The PDK used here is IHP SG13G2 with a modified .lib file: the timing, capacitance and power values were changed, while the .lef, .gds and wire RC files are unchanged. All results below are for the modified .lib, and differ from what the original PDK gives.

$ cat src/rtl/prog_loader.sv
// Serial program loader: receives a framed word stream (count, hi/lo byte pairs,
// XOR checksum) and writes each 16-bit word into instruction memory.
module prog_loader #(
  parameter logic [15:0] TIMEOUT = 16'd50000
) (
  input  logic        clock,
  input  logic        reset,
  input  logic        load_req,
  input  logic        rx_valid,
  input  logic [7:0]  rx_data,
  output logic        rx_ready,
  output logic        i_we,
  output logic [7:0]  IM_addr,
  output logic [15:0] i_dataout,
  output logic        busy,
  output logic        done,
  output logic        err
);

  localparam logic [2:0] IDLE  = 3'd0;
  localparam logic [2:0] COUNT = 3'd1;
  localparam logic [2:0] HI    = 3'd2;
  localparam logic [2:0] LO    = 3'd3;
  localparam logic [2:0] WRITE = 3'd4;
  localparam logic [2:0] CHK   = 3'd5;
  localparam logic [2:0] DONE  = 3'd6;
  localparam logic [2:0] ERR   = 3'd7;

  logic [2:0]  state;
  logic [8:0]  remaining;
  logic [7:0]  checksum;
  logic [15:0] timer;
  logic        accept;
  logic        timer_expired;

  // NOTE: every output is decoded from the state register alone, so the async
  // reset pulls i_we low immediately instead of waiting for a clock edge.
  assign rx_ready = (state == COUNT) || (state == HI) || (state == LO) || (state == CHK);
  assign i_we     = (state == WRITE);
  assign done     = (state == DONE);
  assign err      = (state == ERR);
  assign busy     = (state != IDLE) && (state != DONE) && (state != ERR);

  assign accept        = rx_valid && rx_ready;
  assign timer_expired = ({1'b0, timer} + 17'd1) >= {1'b0, TIMEOUT};

  // NOTE: sequential state uses non-blocking assignments only, so every
  // register samples the pre-edge values of the others.
  always_ff @(posedge clock or negedge reset) begin
    if (!reset) begin
      state     <= IDLE;
      remaining <= '0;
      checksum  <= '0;
      timer     <= '0;
      IM_addr   <= '0;
      i_dataout <= '0;
    end else begin
      case (state)
        IDLE, DONE, ERR: begin
          if (load_req) begin
            state    <= COUNT;
            IM_addr  <= '0;
            checksum <= '0;
            timer    <= '0;
          end
        end

        COUNT, HI, LO, CHK: begin
          if (accept) begin
            timer <= '0;
            case (state)
              COUNT: begin
                // A count byte of zero encodes a full 256-word frame.
                remaining <= (rx_data == 8'd0) ? 9'd256 : {1'b0, rx_data};
                state     <= HI;
              end
              HI: begin
                i_dataout[15:8] <= rx_data;
                checksum        <= checksum ^ rx_data;
                state           <= LO;
              end
              LO: begin
                i_dataout[7:0] <= rx_data;
                checksum       <= checksum ^ rx_data;
                state          <= WRITE;
              end
              default: begin
                state <= (rx_data == checksum) ? DONE : ERR;
              end
            endcase
          end else if (timer_expired) begin
            state <= ERR;
          end else begin
            timer <= timer + 16'd1;
          end
        end

        WRITE: begin
          IM_addr   <= IM_addr + 8'd1;
          remaining <= remaining - 9'd1;
          state     <= (remaining == 9'd1) ? CHK : HI;
        end

        default: state <= IDLE;
      endcase
    end
  end

endmodule
$ cat config.mk
export PLATFORM = ihp-sg13g2
export DESIGN_NAME = prog_loader
export DESIGN_NICKNAME = d
export VERILOG_FILES = /design/src/rtl/prog_loader.sv
export SDC_FILE = /design/constraint.sdc
export NUM_CORES = 1
export LEC_CHECK = 0
export BUFFER_PORTS_ARGS = -buffer_cell sg13g2_buf_4
export CORE_MARGIN = 20
export CORE_UTILIZATION = 25
export CTS_CLUSTER_SIZE = 5
export DETAILED_ROUTE_END_ITERATION = 8
export GPL_TIMING_DRIVEN = 0
export LIB_FILES = /design/modified/sg13g2_stdcell_typ_1p20V_25C.lib
export PLACE_DENSITY = 0.4
export SLEW_MARGIN = 20
export SYNTH_ARGS = -nofsm -noshare
export SYNTH_HDL_FRONTEND = slang
export SYNTH_SLANG_ARGS = --single-unit
$ cat constraint.sdc
create_clock -name clock -period 1.3 [get_ports clock]
set_input_delay 0.065 -clock clock [delete_from_list [all_inputs] [get_ports clock]]
set_output_delay 0.065 -clock clock [all_outputs]
set_load 0.02 [all_outputs]
$ cat ihp-sg13g2_excerpts/config.mk
# From ihp-sg13g2/config.mk (excerpt)
# A value set with ?= is a default, which the design's own settings replace.
export DONT_USE_CELLS += \
sg13g2_lgcp_1 \
sg13g2_sighold \
sg13g2_slgcp_1 \
sg13g2_dfrbp_2
export CORE_MARGIN ?= 17.5
export PLACE_DENSITY ?= 0.65
export MIN_ROUTING_LAYER    ?= Metal2
export MAX_ROUTING_LAYER    ?= Metal5
$ cat ihp-sg13g2_excerpts/tech.lef
# From ihp-sg13g2/lef/sg13g2_tech.lef (excerpt)
LAYER Metal2
  TYPE ROUTING ;
  DIRECTION VERTICAL ;
  PITCH 0.48 ;
  WIDTH 0.20 ;
END Metal2
LAYER Metal3
  TYPE ROUTING ;
  DIRECTION HORIZONTAL ;
  PITCH 0.42 ;
  WIDTH 0.20 ;
END Metal3
LAYER Metal4
  TYPE ROUTING ;
  DIRECTION VERTICAL ;
  PITCH 0.48 ;
  WIDTH 0.20 ;
END Metal4
LAYER Metal5
  TYPE ROUTING ;
  DIRECTION HORIZONTAL ;
  PITCH 0.42 ;
  WIDTH 0.20 ;
END Metal5
# From ihp-sg13g2/lef/sg13g2_stdcell.lef (excerpt)
SITE CoreSite
  CLASS CORE ;
  SIZE 0.48 BY 3.78 ;
END CoreSite
$ cat ihp-sg13g2_excerpts/setRC.tcl
# From ihp-sg13g2/setRC.tcl (excerpt)
# Resistance in kohm and capacitance in pF, per um of wire. Final timing uses extracted values instead.
set_layer_rc -layer Metal2 -resistance 2.53519E-03 -capacitance 1.69121E-04
set_layer_rc -layer Metal3 -resistance 1.54329E-03 -capacitance 1.82832E-04
set_layer_rc -layer Metal4 -resistance 6.31424E-04 -capacitance 1.66454E-04
set_layer_rc -layer Metal5 -resistance 6.84051E-04 -capacitance 8.57431E-05
set_wire_rc -signal -resistance 2.07259E-03 -capacitance 1.73072E-04
set_wire_rc -clock -resistance 2.48603E-03 -capacitance 1.44812E-04
$ cat ihp-sg13g2_excerpts/modified/cells.lib
/* Modified .lib (not the original IHP SG13G2 values) */
/* An excerpt, not the whole library; the values are the modified ones that the flow read. It holds,
   for a selection of cell families, the type with the most instances after synthesis (run 1). Some
   cells of the worst setup path after layout (run 1) are included. Delay tables are given for some
   arcs of that path, cut to the rows and columns near its slews and loads. Where several tables fit
   an arc's edges, the slowest sets its delay; tables that set no delay on this path are left out.
   The other tables are samples, cut to their first index points. Everything else is left out. */
/* /design/modified/sg13g2_stdcell_typ_1p20V_25C.lib (modified) */
library (sg13g2_stdcell_typ_1p20V_25C) {
  delay_model : table_lookup;
  capacitive_load_unit (1,pf);
  leakage_power_unit : "1pW";
  time_unit : "1ns";
  voltage_unit : "1V";
  nom_voltage : 1.2;
  power_lut_template (POWER_7x7ds1) {
    variable_1 : input_transition_time;
    variable_2 : total_output_net_capacitance;
  }
  lu_table_template (TIMING_DELAY_7x7ds1) {
    variable_1 : input_net_transition;
    variable_2 : total_output_net_capacitance;
  }
  power_lut_template (passive_POWER_7x1ds1) {
    variable_1 : input_transition_time;
  }
  cell (sg13g2_a21oi_1) {
    area : 9.072;
    cell_leakage_power : 100.74;
    pin (Y) {
      direction : "output";
      function : "!((A1*A2)+B1)";
    }
    pin (A1) {
      direction : "input";
      capacitance : 0.00397837;
    }
    pin (A2) {
      direction : "input";
      capacitance : 0.00402533;
    }
    pin (B1) {
      direction : "input";
      capacitance : 0.00379934;
    }
  }
  cell (sg13g2_a21oi_2) {
    area : 14.5152;
    pin (Y) {
      direction : "output";
      function : "!((A1*A2)+B1)";
      timing () {
        related_pin : "B1";
        timing_sense : negative_unate;
        timing_type : combinational;
        when : "(A1 * !A2)";
        cell_rise (TIMING_DELAY_7x7ds1) {
          index_1 ("0.0966, 0.174");
          index_2 ("0.001, 0.0468");
          values ( \
            "0.06077, 0.195439", \
            "0.0746754, 0.226628" \
          );
        }
      }
    }
    pin (A1) {
      direction : "input";
      capacitance : 0.00767321;
    }
    pin (A2) {
      direction : "input";
      capacitance : 0.00802597;
    }
    pin (B1) {
      direction : "input";
      capacitance : 0.00744495;
    }
  }
  cell (sg13g2_and2_1) {
    area : 9.072;
    cell_leakage_power : 85.3182;
    pin (X) {
      direction : "output";
      function : "(A*B)";
    }
    pin (A) {
      direction : "input";
      capacitance : 0.00259341;
    }
    pin (B) {
      direction : "input";
      capacitance : 0.00258684;
    }
  }
  cell (sg13g2_and4_1) {
    area : 14.5152;
    pin (X) {
      direction : "output";
      function : "(A*B*C*D)";
      timing () {
        related_pin : "A";
        timing_sense : positive_unate;
        timing_type : combinational;
        cell_rise (TIMING_DELAY_7x7ds1) {
          index_1 ("0.0966, 0.174");
          index_2 ("0.001, 0.0234");
          values ( \
            "0.164, 0.259251", \
            "0.192004, 0.2883" \
          );
        }
      }
    }
    pin (A) {
      direction : "input";
      capacitance : 0.00241717;
    }
    pin (B) {
      direction : "input";
      capacitance : 0.00254571;
    }
    pin (C) {
      direction : "input";
      capacitance : 0.00254101;
    }
    pin (D) {
      direction : "input";
      capacitance : 0.00254913;
    }
  }
  cell (sg13g2_buf_1) {
    area : 7.2576;
    cell_leakage_power : 63.9839;
    pin (X) {
      direction : "output";
      function : "A";
      timing () {
        related_pin : "A";
        timing_sense : positive_unate;
        timing_type : combinational;
        cell_rise (TIMING_DELAY_7x7ds1) {
          index_1 ("0.0186, 0.0966");
          index_2 ("0.0234, 0.039");
          values ( \
            "0.0795673, 0.109635", \
            "0.102967, 0.133084" \
          );
        }
      }
    }
    pin (A) {
      direction : "input";
      capacitance : 0.00258026;
    }
  }
  cell (sg13g2_dfrbpq_1) {
    area : 48.9888;
    cell_leakage_power : 224.627;
    pin (Q) {
      direction : "output";
      function : "IQ";
      timing () {
        related_pin : "CLK";
        timing_sense : non_unate;
        timing_type : rising_edge;
        cell_rise (TIMING_DELAY_7x7ds1) {
          index_1 ("0.0186, 0.0966, 0.174");
          index_2 ("0.039, 0.0648");
          values ( \
            "0.174816, 0.22225", \
            "0.200068, 0.247266", \
            "0.216923, 0.264114" \
          );
        }
      }
    }
    pin (CLK) {
      direction : "input";
      capacitance : 0.00382216;
      internal_power () {
        rise_power (passive_POWER_7x1ds1) {
          index_1 ("0.0186, 0.0966, 0.174");
          values ( \
            "0.0109363, 0.0105539, 0.01058" \
          );
        }
      }
    }
    pin (D) {
      direction : "input";
      capacitance : 0.00195908;
    }
    pin (RESET_B) {
      direction : "input";
      capacitance : 0.00701959;
    }
    ff (IQ,IQN) {
      clear : "RESET_B'";
      clocked_on : "CLK";
      next_state : "D";
    }
  }
  cell (sg13g2_inv_1) {
    area : 5.4432;
    cell_leakage_power : 27.0914;
    pin (Y) {
      direction : "output";
      function : "!(A)";
      timing () {
        related_pin : "A";
        timing_sense : negative_unate;
        timing_type : combinational;
        cell_rise (TIMING_DELAY_7x7ds1) {
          index_1 ("0.0186, 0.0966");
          index_2 ("0.001, 0.0234, 0.039");
          values ( \
            "0.0242663, 0.100178, 0.151202", \
            "0.0470034, 0.150307, 0.203364" \
          );
        }
      }
    }
    pin (A) {
      direction : "input";
      capacitance : 0.00352696;
    }
  }
  cell (sg13g2_mux2_1) {
    area : 18.144;
    cell_leakage_power : 199.535;
    pin (X) {
      direction : "output";
      function : "(!S*A0)+(S*A1)";
      timing () {
        related_pin : "A0";
        timing_sense : positive_unate;
        timing_type : combinational;
        cell_rise (TIMING_DELAY_7x7ds1) {
          index_1 ("0.0186, 0.0966, 0.174");
          index_2 ("0.001, 0.0234");
          values ( \
            "0.0552114, 0.104564", \
            "0.0800298, 0.129615", \
            "0.0969185, 0.147128" \
          );
        }
      }
      internal_power () {
        related_pin : "S";
        rise_power (POWER_7x7ds1) {
          index_1 ("0.0186, 0.0966, 0.174");
          index_2 ("0.001, 0.0234");
          values ( \
            "0.00707988, 0.00737675", \
            "0.00700864, 0.00729045", \
            "0.0069843, 0.00721089" \
          );
        }
      }
    }
    pin (A0) {
      direction : "input";
      capacitance : 0.00283616;
    }
    pin (A1) {
      direction : "input";
      capacitance : 0.0029423;
    }
    pin (S) {
      direction : "input";
      capacitance : 0.00515132;
    }
  }
  cell (sg13g2_nand2_1) {
    area : 7.2576;
    cell_leakage_power : 75.5584;
    pin (Y) {
      direction : "output";
      function : "!(A*B)";
      timing () {
        related_pin : "B";
        timing_sense : negative_unate;
        timing_type : combinational;
        cell_fall (TIMING_DELAY_7x7ds1) {
          index_1 ("0.0186, 0.0966, 0.174, 0.3294");
          index_2 ("0.001, 0.0234");
          values ( \
            "0.0399694, 0.14612", \
            "0.0680516, 0.188168", \
            "0.0843272, 0.223849", \
            "0.10526, 0.282248" \
          );
        }
      }
    }
    pin (A) {
      direction : "input";
      capacitance : 0.00331882;
    }
    pin (B) {
      direction : "input";
      capacitance : 0.00342484;
    }
  }
  cell (sg13g2_nand2b_1) {
    area : 9.072;
    pin (Y) {
      direction : "output";
      function : "!(!A_N*B)";
      timing () {
        related_pin : "A_N";
        timing_sense : positive_unate;
        timing_type : combinational;
        cell_rise (TIMING_DELAY_7x7ds1) {
          index_1 ("0.0966, 0.174");
          index_2 ("0.001, 0.0234");
          values ( \
            "0.0974029, 0.172693", \
            "0.121381, 0.19736" \
          );
        }
      }
    }
    pin (A_N) {
      direction : "input";
      capacitance : 0.00257851;
    }
    pin (B) {
      direction : "input";
      capacitance : 0.00347918;
    }
  }
  cell (sg13g2_nor2_1) {
    area : 7.2576;
    cell_leakage_power : 45.6079;
    pin (Y) {
      direction : "output";
      function : "!(A+B)";
    }
    pin (A) {
      direction : "input";
      capacitance : 0.00377044;
    }
    pin (B) {
      direction : "input";
      capacitance : 0.00361963;
    }
  }
  cell (sg13g2_nor3_1) {
    area : 9.072;
    pin (Y) {
      direction : "output";
      function : "!(A+B+C)";
      timing () {
        related_pin : "C";
        timing_sense : negative_unate;
        timing_type : combinational;
        cell_rise (TIMING_DELAY_7x7ds1) {
          index_1 ("0.0186, 0.0966");
          index_2 ("0.001, 0.0234");
          values ( \
            "0.0527712, 0.245667", \
            "0.0767309, 0.273907" \
          );
        }
      }
    }
    pin (A) {
      direction : "input";
      capacitance : 0.00373362;
    }
    pin (B) {
      direction : "input";
      capacitance : 0.0037476;
    }
    pin (C) {
      direction : "input";
      capacitance : 0.00359446;
    }
  }
  cell (sg13g2_o21ai_1) {
    area : 9.072;
    cell_leakage_power : 75.984;
    pin (Y) {
      direction : "output";
      function : "!((A1+A2)*B1)";
      timing () {
        related_pin : "A1";
        timing_sense : negative_unate;
        timing_type : combinational;
        cell_rise (TIMING_DELAY_7x7ds1) {
          index_1 ("0.0186, 0.0966, 0.174");
          index_2 ("0.001, 0.0234");
          values ( \
            "0.0735256, 0.24599", \
            "0.104883, 0.281635", \
            "0.125272, 0.312142" \
          );
        }
      }
      internal_power () {
        related_pin : "B1";
        rise_power (POWER_7x7ds1) {
          index_1 ("0.0186, 0.0966");
          index_2 ("0.001, 0.0234, 0.039");
          values ( \
            "0.0012083, 0.00157471, 0.00156927", \
            "0.00109887, 0.00140631, 0.00143412" \
          );
        }
      }
    }
    pin (A1) {
      direction : "input";
      capacitance : 0.00360756;
    }
    pin (A2) {
      direction : "input";
      capacitance : 0.00357444;
    }
    pin (B1) {
      direction : "input";
      capacitance : 0.0034343;
    }
  }
  cell (sg13g2_or4_1) {
    area : 14.5152;
    cell_leakage_power : 75.7065;
    pin (X) {
      direction : "output";
      function : "(A+B+C+D)";
      timing () {
        related_pin : "A";
        timing_sense : positive_unate;
        timing_type : combinational;
        cell_rise (TIMING_DELAY_7x7ds1) {
          index_1 ("0.0186, 0.0966, 0.174");
          index_2 ("0.001, 0.0234");
          values ( \
            "0.048636, 0.0987775", \
            "0.0796536, 0.129685", \
            "0.101087, 0.152008" \
          );
        }
      }
    }
    pin (A) {
      direction : "input";
      capacitance : 0.00323481;
    }
    pin (B) {
      direction : "input";
      capacitance : 0.00312144;
    }
    pin (C) {
      direction : "input";
      capacitance : 0.00308049;
    }
    pin (D) {
      direction : "input";
      capacitance : 0.00297786;
    }
  }
  cell (sg13g2_xnor2_1) {
    area : 14.5152;
    cell_leakage_power : 83.7498;
    pin (Y) {
      direction : "output";
      function : "!(A^B)";
      timing () {
        related_pin : "A";
        timing_sense : non_unate;
        timing_type : combinational;
        cell_rise (TIMING_DELAY_7x7ds1) {
          index_1 ("0.0186, 0.0966, 0.174");
          index_2 ("0.001, 0.0234, 0.039");
          values ( \
            "0.0429729, 0.147268, 0.218314", \
            "0.0647309, 0.172681, 0.244014", \
            "0.0782473, 0.19463, 0.26658" \
          );
        }
      }
    }
    pin (A) {
      direction : "input";
      capacitance : 0.0084889;
    }
    pin (B) {
      direction : "input";
      capacitance : 0.00768335;
    }
  }
}
Results with the modified .lib:
======== Use of the excerpt's cells after synthesis (run 1) ========
instances and area
  library cell                   number  area of all instances (um2)
  o21ai_1                        67      607.8
  dfrbpq_1                       60      2939.3
  nand2_1                        30      217.7
  a21oi_1                        27      244.9
  nor2_1                         23      166.9
  inv_1                          19      103.4
  mux2_1                         16      290.3
  nand2b_1                       14      127.0
  buf_1                          13      94.3
  nor3_1                         9       81.6
  and2_1                         7       63.5
  a21oi_2                        3       43.5
  xnor2_1                        3       43.5
  and4_1                         1       14.5
  or4_1                          1       14.5
  types not in the excerpt (17)  76      832.3
  all cells                      369     5885.4

======== Worst setup path after layout (run 1), arc by arc ========
With extracted wires. A load is pins plus wire; the timer also models wire resistance, so a delay can differ from the table's value at that load.
launch
  path type ............................... register to register
  clock arrival at the launching flip-flop .. 0.2040 ns
arc by arc
  library cell  pins    edges       input wire delay (ns)  input slew (ns)  load (pF)  arc delay (ns)  arrival at the output (ns)
  dfrbpq_1      CLK->Q  rise->rise  0.0000                 0.0178           0.0390     0.1743          0.3783
  and4_1        A->X    rise->rise  0.0003                 0.1078           0.0154     0.2296          0.6081
  nand2_1       B->Y    rise->fall  0.0002                 0.0978           0.0173     0.1560          0.7642
  a21oi_2       B1->Y   fall->rise  0.0001                 0.1293           0.0132     0.1044          0.8687
  buf_1         A->X    rise->rise  0.0002                 0.0851           0.0385     0.1284          0.9973
  nand2_1       B->Y    rise->fall  0.0004                 0.1119           0.0081     0.1105          1.1082
  nor3_1        C->Y    fall->rise  0.0000                 0.0748           0.0042     0.0977          1.2059
  nand2b_1      A_N->Y  rise->rise  0.0000                 0.1092           0.0045     0.1131          1.3191
end of the path
  arrival ................................. 1.3191 ns
  required time ........................... 1.4256 ns
  setup slack ............................. 0.1065 ns

Results with the modified .lib:
==> metrics.txt, run 1 <==
FF-to-FF setup slack 110 ps; vias per inst 6.34; CP max-delay cell and4_1; PortBufs 39; full die area 37400 µm²; # setup viols final 0; post-synthesis area per instance 16.0 µm²; dpl hpwl 10200 µm; DP Worst Slack -164 ps; reg2reg end timer[8]; Hold Fails Final Rpt 0; Metal3 Routed Length 6770 µm; Metal2 WL 7060 µm; Worst Hold Endpoint i_dataout[0]; Seq/Total Area, Yosys 49.9%; worst-margin pin slew 528 ps; Initial Utilization 26.1%; clk sinks 60; Setup CP Type reg -> reg; clock tree buffer depth 2; Final WS setup 106 ps; CTS clk-pin slew, worst paths 20 ps; grt total ovfl 0; GRT Overall Usage 5.20%; status finished with violations; leakage power 474 nW; RR Startpoint timer[0]; Metal4 wire len 100 µm; Power Total 8.41 mW; failing checks fanout limit; Iteration-0 DRC Markers 135; GPL Wtd Cong 0.483; router iterations before antenna repair 4; worst skew pair latency 210 ps; Relative slew margins 79.0%; crit path time final 1190 ps; power per cell area 1090 nW/µm²; Worst setup EP type register; post-route ant nets 0; Via Count 3031; ant diodes 0; root buf cell buf_8; Period Utilization, post-route 91.8%; startpoint types register; share of layout cells above drive strength 1 19.2%; RSZ-0062 raised after global routing no; synthesized cell area 5890 µm²; crit-path cells and4_1 -> nand2_1 -> a21oi_2 -> buf_1 -> nand2_1 -> nor3_1 -> nand2b_1; maximum VDD drop 31.1 mV; TritonCTS buffer count 17; die width 193 µm; Mapped Cells 369; Synth Register Bits 60; max_cap viols 0; H-tree depth 4; worst min-delay path startpoint rx_data[0]; syn_nets 381; vias in the first global route 3163; DRC errors left 0; area grow syn2layout 31.6%; fmax 838 MHz; Yosys warning count 1; initial antenna violation count 0; tapcells inserted 0; global-route wire length before repair 21500 µm; Hold Crit Class in -> reg; I/O pin count 41; crit path max fanout 8; Max stage delay on crit path 230 ps; max-fanout violation count 1; count of cell types in the netlist 32; core region area 22600 µm²; Pins Over Slew Limit 0; CTS tree done; largest net degree at the start of global routing 17; clk_skew 9.25 ps; # rows 39; arrival time at the worst endpoint 1320 ps; WL final 13900 µm; Worst Reg-to-Reg Cells 7; CP dominant cell by count nand2_1; final net count 488; hold depth 2; wire length per cell 29.2 µm; DIE HEIGHT 193 µm; CP Data Required Time 1430 ps
layout by cell type, fill, tap and decap left out, types with 2 or more instances in the layout:
cell,count
buf_8,2
nor2_1,21
nor2b_1,6
a21o_1,7
nand2b_1,14
buf_2,13
buf_16,16
nand4_1,8
a21oi_1,27
nand2_1,30
and2_1,7
nor3_1,9
buf_4,46
nand3_1,18
dlygate4sd3_1,7
mux2_1,16
nand2_2,2
xnor2_1,3
a221oi_1,2
nor4_2,3
nor4_1,6
a21oi_2,3
o21ai_1,67
a22oi_1,13
inv_1,19
nor2_2,3
buf_1,41
dfrbpq_1,60
Yosys cell counts:
library cell,instances,area (µm²)
o21ai_1,67,608
nand3_1,18,163
and2_1,7,63.5
nor2b_2,1,12.7
buf_1,13,94.3
a21oi_2,3,43.5
nand2b_1,14,127
nand3b_1,1,12.7
nor4_2,3,65.3
a22oi_1,13,141
buf_2,3,27.2
a21o_1,7,88.9
inv_1,19,103
or4_1,1,14.5
and3_2,1,12.7
and4_1,1,14.5
nor3_1,9,81.6
nand2_2,2,21.8
dfrbpq_1,60,2940
inv_2,2,14.5
nor2_2,1,10.9
nand4_1,8,87.1
and3_1,1,12.7
mux2_1,16,290
nor4_1,6,65.3
nand2_1,30,218
xnor2_1,3,43.5
nor2b_1,6,54.4
a21oi_1,27,245
nor2_1,23,167
a221oi_1,2,29.0
or3_1,1,12.7
logic make-up (layout without fill, tap and decap cells):
kind of cell	after synthesis	count (layout)	synth area share [%]
buffers and inverters	37	146	4.07
muxes	16	16	4.93
xor gates and xnor gates	3	3	0.740
AOI/OAI and AO/OA	119	119	19.6
and+or+nand+nor	134	134	20.7
DFF	60	60	49.9
worst max path at each step:
stage          cells after the start         to      from  slack [ps]
4_1_cts                            9       busy  state[2]         0.1
2_1_floorplan                      6  timer[13]  timer[0]         210
5_1_grt                           12   timer[6]  state[1]          10
3_3_place_gp                       6   state[0]  timer[0]           1
3_5_place_dp                      12   timer[6]  state[1]        -160
6_report                           7   timer[8]  timer[0]         110
flip-flops by register name, summed over array words and instances (netlist names):
register and flops:
IM_addr 8, checksum 8, i_dataout 16, remaining 9
state 3, timer 16
routing by layer:
layer | vias to the layer above | share of wire, % | track usage [%]
Metal4 | 0 | 0.72 | 0
Metal2 | 1422 | 51 | 12.0
Metal1 | 1585 | - | -
Metal5 | - | 0 | 0
Metal3 | 24 | 49 | 9.06
repair_timing:
action / 4_1_cts / 5_1_grt
setup endpoints to repair: 18 / 21
hold buffers: 7 / 0
endpoints found under the hold margin: 9 / 0
cloned: 0 / 0
pin swaps: 4 / 9
setup buffers: 4 / 13
resized for setup: 4 / 11
power by group:
part / internal (mW) / switching [mW] / total, mW
Combinational: 0.896 / 1.57 / 2.47
Clock: 1.49 / 0.849 / 2.34
Sequential: 3.27 / 0.331 / 3.60
Total: 5.66 / 2.75 / 8.41
worst max-delay path: cells and delay by family, from the launching register on:
family                 cells  cell delay, ps
AND/OR/NAND/NOR            5             710
flip-flops                 1             170
buffers and inverters      1             130
AO/OA/AOI/OAI              1             100
through the flow:
| step | area, µm² | setup TNS (ps) | util [%] | cells | hold slack [ps] |
|---|---|---|---|---|---|
| after floorplan | 5890 | 0 | - | 369 | 129 |
| after global placement | 6450 | 0 | 28.6 | 408 | 210 |
| after detailed placement | 6630 | -1710 | 29.4 | 433 | 210 |
| after CTS | 7600 | 0 | 33.6 | 465 | 83.6 |
| after global routing | 7750 | 0 | 34.3 | 478 | 51.3 |
| final | 7750 | 0 | 34.3 | 478 | 96.6 |
cell type report:
cell class              instances  area [µm²]
flip-flops and latches         60        2940
plain buffers                  16         123
clock buffers                  21         807
multi-input cells             272        2710
fillers                      1466       14800
repair buffers                 88        1040
inverters                      21         122
Power figures use the tool's default switching activity.
==> run 2, diff against run 1 <==
--- a/config.mk
+++ b/config.mk
@@ -5,14 +5,14 @@
 export SDC_FILE = /design/constraint.sdc
 export NUM_CORES = 1
 export LEC_CHECK = 0
-export BUFFER_PORTS_ARGS = -buffer_cell sg13g2_buf_4
 export CORE_MARGIN = 20
 export CORE_UTILIZATION = 25
 export CTS_CLUSTER_SIZE = 5
 export DETAILED_ROUTE_END_ITERATION = 8
+export DONT_BUFFER_PORTS = 1
 export GPL_TIMING_DRIVEN = 0
 export LIB_FILES = /design/modified/sg13g2_stdcell_typ_1p20V_25C.lib
-export PLACE_DENSITY = 0.4
+export PLACE_DENSITY = 0.38
 export SLEW_MARGIN = 20
 export SYNTH_ARGS = -nofsm -noshare
 export SYNTH_HDL_FRONTEND = slang
Results with the modified .lib:
==> run 2 against run 1 <==
Compared with the run above:
- the flow still finishes with violations (fanout limit)
- combinational power is 19% lower
- final cell count fell by 7.9%
- cell area shrank 7.0%
- maximum frequency decreased by 0.80%
- critical path type unchanged
==> metrics.txt, run 2 (same netlist as run 1, synthesis figures left out) <==
status finished with violations; failing checks fanout limit; crit path time final 1200 ps; full die area 37400 µm²; crit path max fanout 8; root buf cell buf_8; Storage cell area 2940 µm²; Critical Path End state[0]; worst skew pair latency 210 ps; Hold Crit Class in -> reg; CTS tree done; vias in the first global route 2986; startpoint types register; largest net degree at the start of global routing 19; leakage power 484 nW; Period Utilization, post-route 92.5%; GPL Wtd Cong 0.488; Metal2 Resource Use GR 12.7%; post-route ant nets 0; Worst setup EP type register; reg2reg end state[0]; area grow syn2layout 22.4%; footprint of the multi-input gates 2710 µm²; DRC errors left 0; vias per inst 6.65; FF-to-FF setup slack 100 ps; Top Usage Layer GRT Metal2; # rows 39; Max stage delay on crit path 130 ps; RR Startpoint state[1]; placed cell count 382; dpl hpwl 9510 µm; final core utilization 31.9%; fin cells 440; core region area 22600 µm²; clock tree buffer depth 2; most common cell after layout, fill and taps aside o21ai_1; tapcells inserted 0; final net count 450; global-route wire length before repair 21600 µm; TritonCTS buffer count 17; Hold Fails Final Rpt 0; Setup CP Type reg -> reg; critical path startpoint state[1]; Relative slew margins 77.1%; CTS clk-pin slew, worst paths 20 ps; critical path depth 12; Regs by FF count i_dataout x16, timer x16, remaining x9; arrival time at the worst endpoint 1320 ps; PortBufs 0; clk_skew 3.48 ps; # setup viols final 0; Top delay family on crit path buffers and inverters; Iteration-0 DRC Markers 118; fillers 1490; router iterations before antenna repair 4; GR Util Metal3 9.34%; Via Count 2928; max-fanout violation count 1; GRT Overall Usage 5.43%; grt total ovfl 0; ant diodes 0; GRT Metal4 Usage 0%; Worst Reg-to-Reg Cells 12; initial antenna violation count 0; share of layout cells above drive strength 1 11.6%; Initial Utilization 26.1%; Pins Over Slew Limit 0; Power Total 8.10 mW; CP dominant cell by count buf_2; WL final 14700 µm; crit-path cells buf_2 -> buf_2 -> nor2b_2 -> a21oi_2 -> buf_1 -> o21ai_1 -> buf_1 -> buf_2 -> a22oi_1 -> buf_2 -> nand3_1 -> o21ai_1; RSZ-0062 raised after global routing no; H-tree depth 4; die width 193 µm; worst-margin pin slew 575 ps; wire length per cell 33.3 µm; most frequent cells in the layout 67 x o21ai_1, 60 x dfrbpq_1, 39 x buf_1, 29 x nand2_1, 27 x a21oi_1; clk sinks 60; worst path bufs/invs 6; DIE HEIGHT 193 µm; CP Data Required Time 1420 ps; CP max-delay cell dfrbpq_1; max_cap viols 0; I/O pin count 41; fmax 831 MHz; power per cell area 1120 nW/µm²; maximum VDD drop 10.7 mV
run 2: metrics by stage:
| stage | hold WS, ps | setup WS [ps] | TNS, ps | area [µm²] |
|---|---|---|---|---|
| 3_5_place_dp | 161 | -165 | -1730 | 5980 |
| 3_3_place_gp | 158 | -29.6 | -87.7 | 5890 |
| 4_1_cts | 3.83 | 2.66 | 0 | 7070 |
| 6_report | 11.0 | 96.9 | 0 | 7200 |
| 5_1_grt | 1.13 | 3.27 | 0 | 7200 |
| 2_1_floorplan | 129 | 207 | 0 | 5890 |
run 2: what timing repair did:
action,CTS,global route
cloned,1,0
gates resized for setup,6,7
hold buffers,12,0
setup buffers,8,8
setup endpoints to repair,20,22
pin swaps,5,5
endpoints found under the hold margin,26,0
run 2: final cells by class:
type	instances	area share [%]
inverters	21	1.74
repair inverters	1	0.101
multi-input cells	272	37.7
flip-flops and latches	60	40.8
clock buffers	21	11.2
plain buffers	16	1.71
repair buffers	49	6.77
run 2: worst reg2reg max path, delay by kind of cell (launching register included):
kind | cells | stage delay, ps
AOI/OAI and AO/OA | 4 | 320
and+or+nand+nor | 2 | 210
buffers and inverters | 6 | 470
DFF | 1 | 130
run 2: worst min path at each step:
stage,from,endpoint,slack (ps),cells after the start
global route,rx_data[1],checksum[1],1,2
finish,rx_data[1],checksum[1],10,2
floorplan,reset,IM_addr[0],130,0
global placement,rx_data[2],i_dataout[2],160,1
detailed placement,rx_data[4],i_dataout[4],160,1
CTS,rx_data[3],remaining[3],4,2
run 2: where the power goes:
| group | switching [mW] | internal, mW |
|---|---|---|
| Clock | 0.843 | 1.49 |
| Combinational | 1.36 | 0.637 |
| Sequential | 0.495 | 3.27 |
| Total | 2.70 | 5.40 |
run 2: metal layers:
| layer | share of wire [%] | vias to the layer above | routed length (µm) |
|---|---|---|---|
| Metal4 | 1.1 | 0 | 159 |
| Metal1 | - | 1502 | - |
| Metal5 | 0 | - | 0 |
| Metal2 | 52 | 1385 | 7670 |
| Metal3 | 47 | 41 | 6830 |
==> run 3, diff against run 2 <==
==> constraint.sdc (replaced) <==
create_clock -name clock -period 1.15 [get_ports clock]
set_input_delay 0.0575 -clock clock [delete_from_list [all_inputs] [get_ports clock]]
set_output_delay 0.0575 -clock clock [all_outputs]
set_load 0.02 [all_outputs]
Results with the modified .lib:
==> run 3 against run 2 <==
Compared with the run above:
- the flow finishes with violations (hold timing, fanout limit)
- non-clock buffer count is 18 higher
- largest power group unchanged
- clock skew hardly changed
- global-route usage is 0.087 points lower
- combinational power is 26% higher
- largest cell class unchanged
==> metrics.txt, run 3 (same netlist as run 1, synthesis figures left out) <==
CP max-delay cell dfrbpq_2; arrival time at the worst endpoint 1220 ps; combinational power share 26.8%; RR Startpoint state[1]; TritonCTS buffer count 17; GRT Overall Usage 5.34%; DRC errors left 0; most common cell after layout, fill and taps aside o21ai_1; share of layout cells above drive strength 1 17.5%; final net count 468; critical path startpoint state[1]; CTS tree done; wire length per cell 31.7 µm; clock tree buffer depth 2; status finished with violations; power share of the sequential group 45.4%; Metal2 WL 7640 µm; Setup CP Type reg -> reg; fmax 912 MHz; vias per inst 6.50; Hold Crit Class in -> async; ant diodes 0; Relative slew margins 75.1%; clock power share 27.8%; largest net degree at the start of global routing 51; Fin Hold WS -70.2 ps; Metal3 Routed Length 6740 µm; router iterations before antenna repair 4; Worst setup EP type register; die width 193 µm; Top delay family on crit path buffers and inverters; clk_skew 3.74 ps; worst-margin pin slew 625 ps; Regs by FF count i_dataout x16, timer x16, remaining x9; Iteration-0 DRC Markers 112; DP Worst Slack -315 ps; DIE HEIGHT 193 µm; CTS clk-pin slew, worst paths 20 ps; Final WS setup 53.4 ps; P_sw 3.09 mW; Period Utilization, post-route 95.4%; final instance area 7500 µm²; full die area 37400 µm²; Hold Fails Final Rpt 49; failing checks hold timing, fanout limit; global-route wire length before repair 21400 µm; RSZ-0062 raised after global routing yes; fillers 1483; Max stage delay on crit path 130 ps; initial antenna violation count 0; startpoint types register; Power Total 9.43 mW; GPL Wtd Cong 0.488; root buf cell buf_8; Worst Reg-to-Reg Cells 12; crit path max fanout 8; leakage power 478 nW; Pins Over Slew Limit 0; # rows 39; maximum VDD drop 15.6 mV; most frequent cells in the layout 67 x o21ai_1, 54 x dfrbpq_1, 45 x buf_1, 27 x nand2_1, 26 x a21oi_1; P_int 6.34 mW; max_cap viols 0; Initial Utilization 26.1%; reg2reg end state[0]; area grow syn2layout 27.5%; DP Area 5980 µm²; grt total ovfl 0; WL final 14500 µm; CP Data Required Time 1270 ps; Metal4 wire len 129 µm; dpl hpwl 9510 µm; vias in the first global route 3008; power per cell area 1260 nW/µm²; core region area 22600 µm²; I/O pin count 41; crit-path cells buf_8 -> buf_8 -> nor2b_2 -> a21oi_2 -> buf_1 -> o21ai_1 -> buf_1 -> buf_4 -> a22oi_1 -> buf_2 -> nand3_1 -> o21ai_1; clk sinks 60; H-tree depth 4; worst skew pair latency 210 ps; post-route ant nets 0; max-fanout violation count 1; # setup viols final 0; crit path time final 1100 ps; FF-to-FF setup slack 50 ps; Via Count 2979; tapcells inserted 0; switching fraction of total power 32.8%; final core utilization 33.2%; PortBufs 0; worst path bufs/invs 6
-- run 3: cell types whose count changed in the layout (fill, tap and decap cells not counted), sizes merged --
cell	change
buf	+21
dlygate4sd3	-3
-- run 3: per-layer routing --
metal,share of wire [%],global-route usage [%]
Metal5,0,0
Metal2,53,12.7
Metal4,0.89,0
Metal3,46,9.07
-- run 3: worst max-delay path by stage --
stage               slack, ps        end  depth (start not counted)
detailed placement       -310   timer[7]                         11
floorplan                  60  timer[13]                          6
CTS                         3  timer[12]                         10
global route              -20   timer[3]                          8
global placement         -180   state[0]                          8
finish                     50   state[0]                         12
-- run 3: layout make-up --
| class | instances | area (µm²) | share of cell area (%) |
|---|---|---|---|
| Buffer | 16 | 145 | 1.93 |
| Timing Repair Buffer | 67 | 715 | 9.53 |
| Clock buffer | 21 | 807 | 10.8 |
| Sequential cell | 60 | 2950 | 39.3 |
| Multi-Input combinational cell | 272 | 2750 | 36.7 |
| Timing Repair inverter | 1 | 7.26 | 0.0967 |
| Inverter | 21 | 125 | 1.67 |
-- run 3: power by group through the flow --
stage / Combinational [mW] / Clock [mW] / Sequential, mW
global route: 2.81 / 2.77 / 4.36
CTS: 2.32 / 2.68 / 4.29
detailed placement: 2.04 / 0 / 4.28
global placement: 1.92 / 0 / 4.29
finish: 2.52 / 2.62 / 4.28
floorplan: 1.46 / 0 / 4.15
-- run 3: worst register-to-register path: stages (launching register included) --
cell	delay, ps
dfrbpq_2	130
buf_8	50
buf_8	50
nor2b_2	80
a21oi_2	110
buf_1	70
o21ai_1	40
buf_1	70
buf_4	80
a22oi_1	80
buf_2	90
nand3_1	100
o21ai_1	60
-- run 3: metrics by stage --
stage	cells	hold WS [ps]	setup TNS, ps
global placement	369	150	-2480
finish	458	-70.2	0
global route	458	-52.9	-39.8
CTS	436	0.925	0
floorplan	369	122	0
detailed placement	382	153	-4730
-- run 3: timing repair --
action	CTS	global route
endpoints found under the hold margin	31	1
hold buffers	8	1
gates resized for setup	23	28
setup endpoints to repair	26	25
gates cloned	1	0
setup buffers	25	20
pin swaps	12	15
